===== config.mk =====
export PLATFORM = asap7
export DESIGN_NAME = alu_issue_stage
export DESIGN_NICKNAME = d
export VERILOG_FILES = /design/src/rtl/alu_issue_stage.sv
export SDC_FILE = /design/constraint.sdc
export NUM_CORES = 1
export LEC_CHECK = 0
export BUFFER_PORTS_ARGS = -buffer_cell BUFx3_ASAP7_75t_R
export CORE_MARGIN = 2
export CORE_UTILIZATION = 30
export CORNER = TC
export CTS_BUF_LIST = BUFx16f_ASAP7_75t_R
export CTS_CLUSTER_SIZE = 40
export DETAILED_ROUTE_END_ITERATION = 10
export SLEW_MARGIN = 5
export SYNTH_ARGS = -nofsm -noshare
export SYNTH_HDL_FRONTEND = slang
export SYNTH_SLANG_ARGS = --single-unit

===== constraint.sdc =====
# times in ps, capacitances in fF
create_clock -name clk -period 380 [get_ports clk]
set_input_delay 38 -clock clk [delete_from_list [all_inputs] [get_ports clk]]
set_output_delay 38 -clock clk [all_outputs]
set_load 2 [all_outputs]

===== src/rtl/alu_issue_stage.sv =====
// ID/EX issue stage: decodes one RV32 word per cycle into an ALU control code
// plus operands and registers the bundle into the EX pipeline register.
module alu_issue_stage #(
  parameter int unsigned XLEN           = 32,
  parameter bit          HALT_ON_EBREAK = 1'b1
) (
  input  logic            clk,
  input  logic            rst_n,
  input  logic            id_valid,
  output logic            id_ready,
  input  logic [31:0]     id_instr,
  input  logic [XLEN-1:0] id_rs1_data,
  input  logic [XLEN-1:0] id_rs2_data,
  input  logic            ex_stall,
  input  logic            flush,
  output logic            ex_valid,
  output logic [3:0]      ex_alu_control,
  output logic [XLEN-1:0] ex_inp1,
  output logic [XLEN-1:0] ex_inp2,
  output logic [XLEN-1:0] ex_store_data,
  output logic [4:0]      ex_rd,
  output logic            ex_reg_write,
  output logic            ex_mem_read,
  output logic            ex_mem_write,
  output logic            ex_branch,
  output logic            ex_illegal,
  output logic            halted,
  output logic [XLEN-1:0] issue_count
);

  typedef enum logic [3:0] {
    ALU_AND  = 4'b0000,
    ALU_OR   = 4'b0001,
    ALU_ADD  = 4'b0010,
    ALU_SLL  = 4'b0011,
    ALU_SUB  = 4'b0100,
    ALU_SRL  = 4'b0101,
    ALU_MUL  = 4'b0110,
    ALU_XOR  = 4'b0111,
    ALU_SLTU = 4'b1000,
    ALU_PASS = 4'b1111
  } alu_op_e;

  typedef enum logic [6:0] {
    OP_R      = 7'b0110011,
    OP_IMM    = 7'b0010011,
    OP_LOAD   = 7'b0000011,
    OP_STORE  = 7'b0100011,
    OP_BRANCH = 7'b1100011,
    OP_LUI    = 7'b0110111,
    OP_SYSTEM = 7'b1110011
  } opcode_e;

  logic [6:0]      opcode;
  logic [2:0]      funct3;
  logic [6:0]      funct7;
  logic [XLEN-1:0] imm_i;
  logic [XLEN-1:0] imm_s;
  logic [XLEN-1:0] imm_u;
  logic [XLEN-1:0] shamt;

  alu_op_e         d_op;
  logic [XLEN-1:0] d_inp1;
  logic [XLEN-1:0] d_inp2;
  logic [4:0]      d_rd;
  logic            d_rw;
  logic            d_mr;
  logic            d_mw;
  logic            d_br;
  logic            d_ill;
  logic            d_halt;
  logic            accept;

  assign opcode = id_instr[6:0];
  assign funct3 = id_instr[14:12];
  assign funct7 = id_instr[31:25];
  assign imm_i  = XLEN'($signed(id_instr[31:20]));
  assign imm_s  = XLEN'($signed({id_instr[31:25], id_instr[11:7]}));
  assign imm_u  = XLEN'($signed({id_instr[31:12], 12'b0}));
  assign shamt  = XLEN'(id_instr[24:20]);

  assign id_ready = !ex_stall && !halted;
  assign accept   = id_valid && id_ready && !flush;

  always_comb begin
    d_op   = ALU_PASS;
    d_inp1 = id_rs1_data;
    d_inp2 = id_rs2_data;
    d_rd   = id_instr[11:7];
    d_rw   = 1'b0;
    d_mr   = 1'b0;
    d_mw   = 1'b0;
    d_br   = 1'b0;
    d_ill  = 1'b0;
    d_halt = 1'b0;
    case (opcode)
      OP_R: begin
        d_rw = 1'b1;
        if (funct7 == 7'b0000000) begin
          case (funct3)
            3'b000:  d_op = ALU_ADD;
            3'b001:  d_op = ALU_SLL;
            3'b011:  d_op = ALU_SLTU;
            3'b100:  d_op = ALU_XOR;
            3'b101:  d_op = ALU_SRL;
            3'b110:  d_op = ALU_OR;
            3'b111:  d_op = ALU_AND;
            default: d_ill = 1'b1;
          endcase
        end else if (funct7 == 7'b0100000 && funct3 == 3'b000) begin
          d_op = ALU_SUB;
        end else if (funct7 == 7'b0000001 && funct3 == 3'b000) begin
          d_op = ALU_MUL;
        end else begin
          d_ill = 1'b1;
        end
      end
      OP_IMM: begin
        d_rw   = 1'b1;
        d_inp2 = imm_i;
        case (funct3)
          3'b000: d_op = ALU_ADD;
          3'b011: d_op = ALU_SLTU;
          3'b100: d_op = ALU_XOR;
          3'b110: d_op = ALU_OR;
          3'b111: d_op = ALU_AND;
          3'b001: begin
            d_op   = ALU_SLL;
            d_inp2 = shamt;
            d_ill  = (funct7 != 7'b0000000);
          end
          3'b101: begin
            d_op   = ALU_SRL;
            d_inp2 = shamt;
            d_ill  = (funct7 != 7'b0000000);
          end
          default: d_ill = 1'b1;
        endcase
      end
      OP_LOAD: begin
        d_op   = ALU_ADD;
        d_inp2 = imm_i;
        d_mr   = 1'b1;
        d_rw   = 1'b1;
      end
      OP_STORE: begin
        d_op   = ALU_ADD;
        d_inp2 = imm_s;
        d_mw   = 1'b1;
      end
      OP_BRANCH: begin
        d_op = ALU_SUB;
        d_br = 1'b1;
        d_rd = '0;
      end
      OP_LUI: begin
        d_op   = ALU_ADD;
        d_inp1 = '0;
        d_inp2 = imm_u;
        d_rw   = 1'b1;
      end
      OP_SYSTEM: begin
        if (id_instr == 32'h0000_0073 ||
            (HALT_ON_EBREAK && id_instr == 32'h0010_0073)) begin
          d_op   = ALU_ADD;
          d_halt = 1'b1;
        end else begin
          d_ill = 1'b1;
        end
      end
      default: d_ill = 1'b1;
    endcase
    // Illegal words must never produce side effects, whatever branch flagged them.
    if (d_ill) begin
      d_op = ALU_PASS;
      d_rw = 1'b0;
      d_mr = 1'b0;
      d_mw = 1'b0;
      d_br = 1'b0;
    end
    if (d_rd == 5'd0) d_rw = 1'b0;
  end

  always_ff @(posedge clk) begin
    if (!rst_n) begin
      ex_valid       <= 1'b0;
      ex_alu_control <= ALU_PASS;
      ex_inp1        <= '0;
      ex_inp2        <= '0;
      ex_store_data  <= '0;
      ex_rd          <= '0;
      ex_reg_write   <= 1'b0;
      ex_mem_read    <= 1'b0;
      ex_mem_write   <= 1'b0;
      ex_branch      <= 1'b0;
      ex_illegal     <= 1'b0;
      halted         <= 1'b0;
      issue_count    <= '0;
    end else if (flush) begin
      ex_valid     <= 1'b0;
      ex_reg_write <= 1'b0;
      ex_mem_read  <= 1'b0;
      ex_mem_write <= 1'b0;
      ex_branch    <= 1'b0;
      ex_illegal   <= 1'b0;
    end else if (ex_stall) begin
      ex_valid <= ex_valid;
    end else if (accept) begin
      ex_valid       <= 1'b1;
      ex_alu_control <= d_op;
      ex_inp1        <= d_inp1;
      ex_inp2        <= d_inp2;
      ex_store_data  <= id_rs2_data;
      ex_rd          <= d_rd;
      ex_reg_write   <= d_rw;
      ex_mem_read    <= d_mr;
      ex_mem_write   <= d_mw;
      ex_branch      <= d_br;
      ex_illegal     <= d_ill;
      issue_count    <= issue_count + XLEN'(1);
      if (d_halt) halted <= 1'b1;
    end else begin
      ex_valid     <= 1'b0;
      ex_reg_write <= 1'b0;
      ex_mem_read  <= 1'b0;
      ex_mem_write <= 1'b0;
      ex_branch    <= 1'b0;
      ex_illegal   <= 1'b0;
    end
  end

endmodule


==> flow_summary.json <==
{
  "status": "complete, no violations",
  "syn_nets": 927,
  "power_density_nw_per_um2": 9332,
  "synth_area_per_cell_um2": 0.1231,
  "min_period_ps": 338.8,
  "crit_path_end_kind": "register",
  "ys_seq_area_share_pct": 41.28,
  "async_flop_share_pct": 0,
  "diodes": 0,
  "p_sw_share_pct": 23.09,
  "cpMostUsedCell": "OR4x1",
  "required_ps": 431,
  "dp_hpwl_mm": 2.331,
  "worst-path-buf-inv": 0,
  "die_h_um": 22.41,
  "power.switching_uw": 284.4,
  "synth-simple-area-share_pct": 24.03,
  "dieArea_um2": 502.3,
  "synth_area_leader_cell": "DFFHQNx1",
  "synth_comb_area_leader": "simple AND/OR/NAND/NOR gates",
  "track_usage_pct": 7.069,
  "clock_sinks": 144,
  "path_class": "reg -> reg",
  "num_io_pins": 246,
  "cts_setup_buffers": 0,
  "start_kind": "register",
  "initial_core_util_pct": 30.62,
  "insertion_delay_ps": 62,
  "maxSlewViolCount": 0,
  "cpPeakStageDelay_ps": 71,
  "synth_area_leaders": "DFFHQNx1, OA211x2, INVx1, AND2x2, AND3x1",
  "numCtsBuffers": 17,
  "critPathLaunch": "issue_count[13]$_SDFFE_PN0P_",
  "cp.depth": 6,
  "setup_viol": 0,
  "regToRegSetupSlack_ps": 41,
  "synthAdderAreaFrac_pct": 0.2580,
  "crit_path_top_delay_cell": "DFFHQNx1",
  "yosys_register_bits": 144,
  "die_x_um": 22.41,
  "synthesis.area_um2": 101.7,
  "fin_nets": 1148,
  "internal_power_uw": 947.5,
  "post_cts_resized": 0,
  "cp-endpoint": "issue_count[31]$_SDFFE_PN0P_",
  "cts_hold_buf": 0,
  "cts_tree": "done",
  "drtIter0Drc": 232,
  "synth_compound_area_share_pct": 20.57,
  "r2r_cells": 6,
  "overflow": 0,
  "vias_per_cell": 6.859,
  "num_vias": 8190,
  "path_max_fanout": 10,
  "synth_most_common_cell": "INVx1",
  "worstReg2RegEnd": "issue_count[31]$_SDFFE_PN0P_",
  "synth_warnings": 1,
  "pwr-share-seq_pct": 38.6,
  "grt_pass1_vias": 7440,
  "combPwrFrac_pct": 11.0,
  "synth_xor_area_share_pct": 3.125,
  "final_cell_count_no_fill": 1194,
  "antenna_left": 0,
  "finalCritPeriodShare_pct": 89.17,
  "synthFlopType": "DFFHQNx1",
  "tns_ps": 0,
  "skew_ps": 7.644,
  "slew-limit-headroom_pct": 39.04,
  "rsz0062_at_grt": "no",
  "area_delta_synth_final_pct": 29.80,
  "grt_pass1_wl_mm": 4.436,
  "first_pass_iters": 4,
  "ir_worst_vdd_mv": 4.055,
  "htreeDepth": 4,
  "place_inst": 1162,
  "crit-reg2reg-launch": "issue_count[13]$_SDFFE_PN0P_",
  "grt_max_degree": 65,
  "post_drt_wl_per_cell_um": 2.548,
  "remaining_drc_errors": 0,
  "rows": 67,
  "finalHoldViolCount": 0,
  "clock.fmax_ghz": 2.951,
  "drive_above_1_share_pct": 50.09,
  "fillers": 1704,
  "place_congestion": 0.5557,
  "io_buffers": 245,
  "netlist.area_leader.share_pct": 41.28,
  "clkTransAtPathRegs_ps": 16,
  "hp-class": "in -> reg",
  "netlist_instances": 826,
  "ys_types": 34,
  "crit_chain": "OR4x1 > OR4x1 > OR4x1 > OR5x1 > XNOR2x1 > AND2x4",
  "clockBufferDepth": 2,
  "synth_common_cells": "INVx1, DFFHQNx1, AND2x2",
  "p_leak_nw": 144.7,
  "worst_pin_slew_ps": 195.1,
  "arrival_ps": 390,
  "crit_family": "simple AND/OR/NAND/NOR gates",
  "cap_violations": 0,
  "wl_mm": 3.042,
  "power.share.clock_pct": 50.4,
  "root_buffer": "BUFx16f",
  "core_um2": 332.1
}
flip-flops by register name, indices dropped and copies added (netlist names):
signal,flops
ex_branch,1
issue_count,32
ex_illegal,1
halted,1
ex_inp1,32
ex_alu_control,4
ex_valid,1
ex_store_data,32
ex_mem_write,1
ex_mem_read,1
ex_inp2,32
ex_rd,5
ex_reg_write,1
cell usage in the layout, fill, tap and decap left out, types with 5 or more instances in the layout:
cell	instances
BUFx16f	22
AO221x1	21
INVx1	154
AO222x2	5
DFFHQNx1	144
OAI21x1	12
OA22x2	5
AND4x1	8
NOR2x1	6
OR2x2	45
XNOR2x2	9
OA211x2	63
INVx2	5
NAND2x1	15
OA21x2	28
BUFx3	253
OR3x1	26
AO32x1	5
AND3x1	58
AND2x2	74
OR5x1	8
OR4x1	15
XNOR2x1	9
AO21x1	42
power by group through the flow:
| stage | logic [mW] | registers [mW] | clock network [mW] |
|---|---|---|---|
| floorplan | 0.0777 | 0.487 | 0 |
| global placement | 0.136 | 0.488 | 0 |
| detailed placement | 0.136 | 0.488 | 0 |
| CTS | 0.137 | 0.477 | 0.628 |
| global route | 0.142 | 0.476 | 0.643 |
| finish | 0.135 | 0.476 | 0.621 |
cell families after synthesis:
logic type,Yosys count
buffers and inverters,210
xor gates and xnor gates,19
adders and majority gates,2
and+or+nand+nor,267
DFF,144
AOI/OAI and AO/OA,184
layer usage:
metal | track usage [%] | vias up | routed length, µm
M7 | 0 | - | 0
M3 | 12.11 | 514 | 1236
M1 | - | 3207 | -
M2 | 14.77 | 4261 | 1154
M6 | 0 | 0 | 0
M4 | 3.349 | 206 | 318
M5 | 4.900 | 2 | 332
final cells by class:
| cell class | instances | area (µm²) | share of cell area [%] |
|---|---|---|---|
| clock buffers | 22 | 7.057 | 5.345 |
| clock inverters | 10 | 0.7582 | 0.5743 |
| repair buffers | 257 | 22.72 | 17.21 |
| inverters | 155 | 6.794 | 5.146 |
| multi-input cells | 472 | 48.80 | 36.96 |
| well taps | 134 | 3.907 | 2.960 |
| flip-flops and latches | 144 | 41.99 | 31.81 |
worst reg2reg max path, stage delays in order, from the launching register on:
cell and delay [ps]:
DFFHQNx1 71, OR4x1 47, OR4x1 40, OR4x1 65
OR5x1 62, XNOR2x1 25, AND2x4 19
worst min-delay path by stage:
stage / from / end / cells past startpoint
after floorplan: ex_stall / ex_reg_write$_SDFFE_PP0N_ / 1
after global placement: ex_reg_write$_SDFFE_PP0N_ / ex_reg_write$_SDFFE_PP0N_ / 2
after detailed placement: ex_reg_write$_SDFFE_PP0N_ / ex_reg_write$_SDFFE_PP0N_ / 2
after CTS: ex_stall / ex_reg_write$_SDFFE_PP0N_ / 2
after global routing: ex_stall / ex_reg_write$_SDFFE_PP0N_ / 2
final: ex_stall / ex_reg_write$_SDFFE_PP0N_ / 2
per-stage QoR:
| stage | util (%) | power, mW | hold slack (ps) | instance area [µm²] | worst slack, ps |
|---|---|---|---|---|---|
| final | 39.75 | 1.232 | 10.35 | 132.0 | 41.16 |
| after global routing | 39.75 | 1.261 | 8.336 | 132.0 | 33.50 |
| after CTS | 39.75 | 1.241 | 7.057 | 132.0 | 42.84 |
| after detailed placement | 37.40 | 0.6241 | 69.70 | 124.2 | 47.87 |
| after global placement | 37.40 | 0.6242 | 68.46 | 124.2 | 52.40 |
| after floorplan | - | 0.5649 | 48.41 | 101.7 | 69.06 |
(Power assumes the default switching activity.)
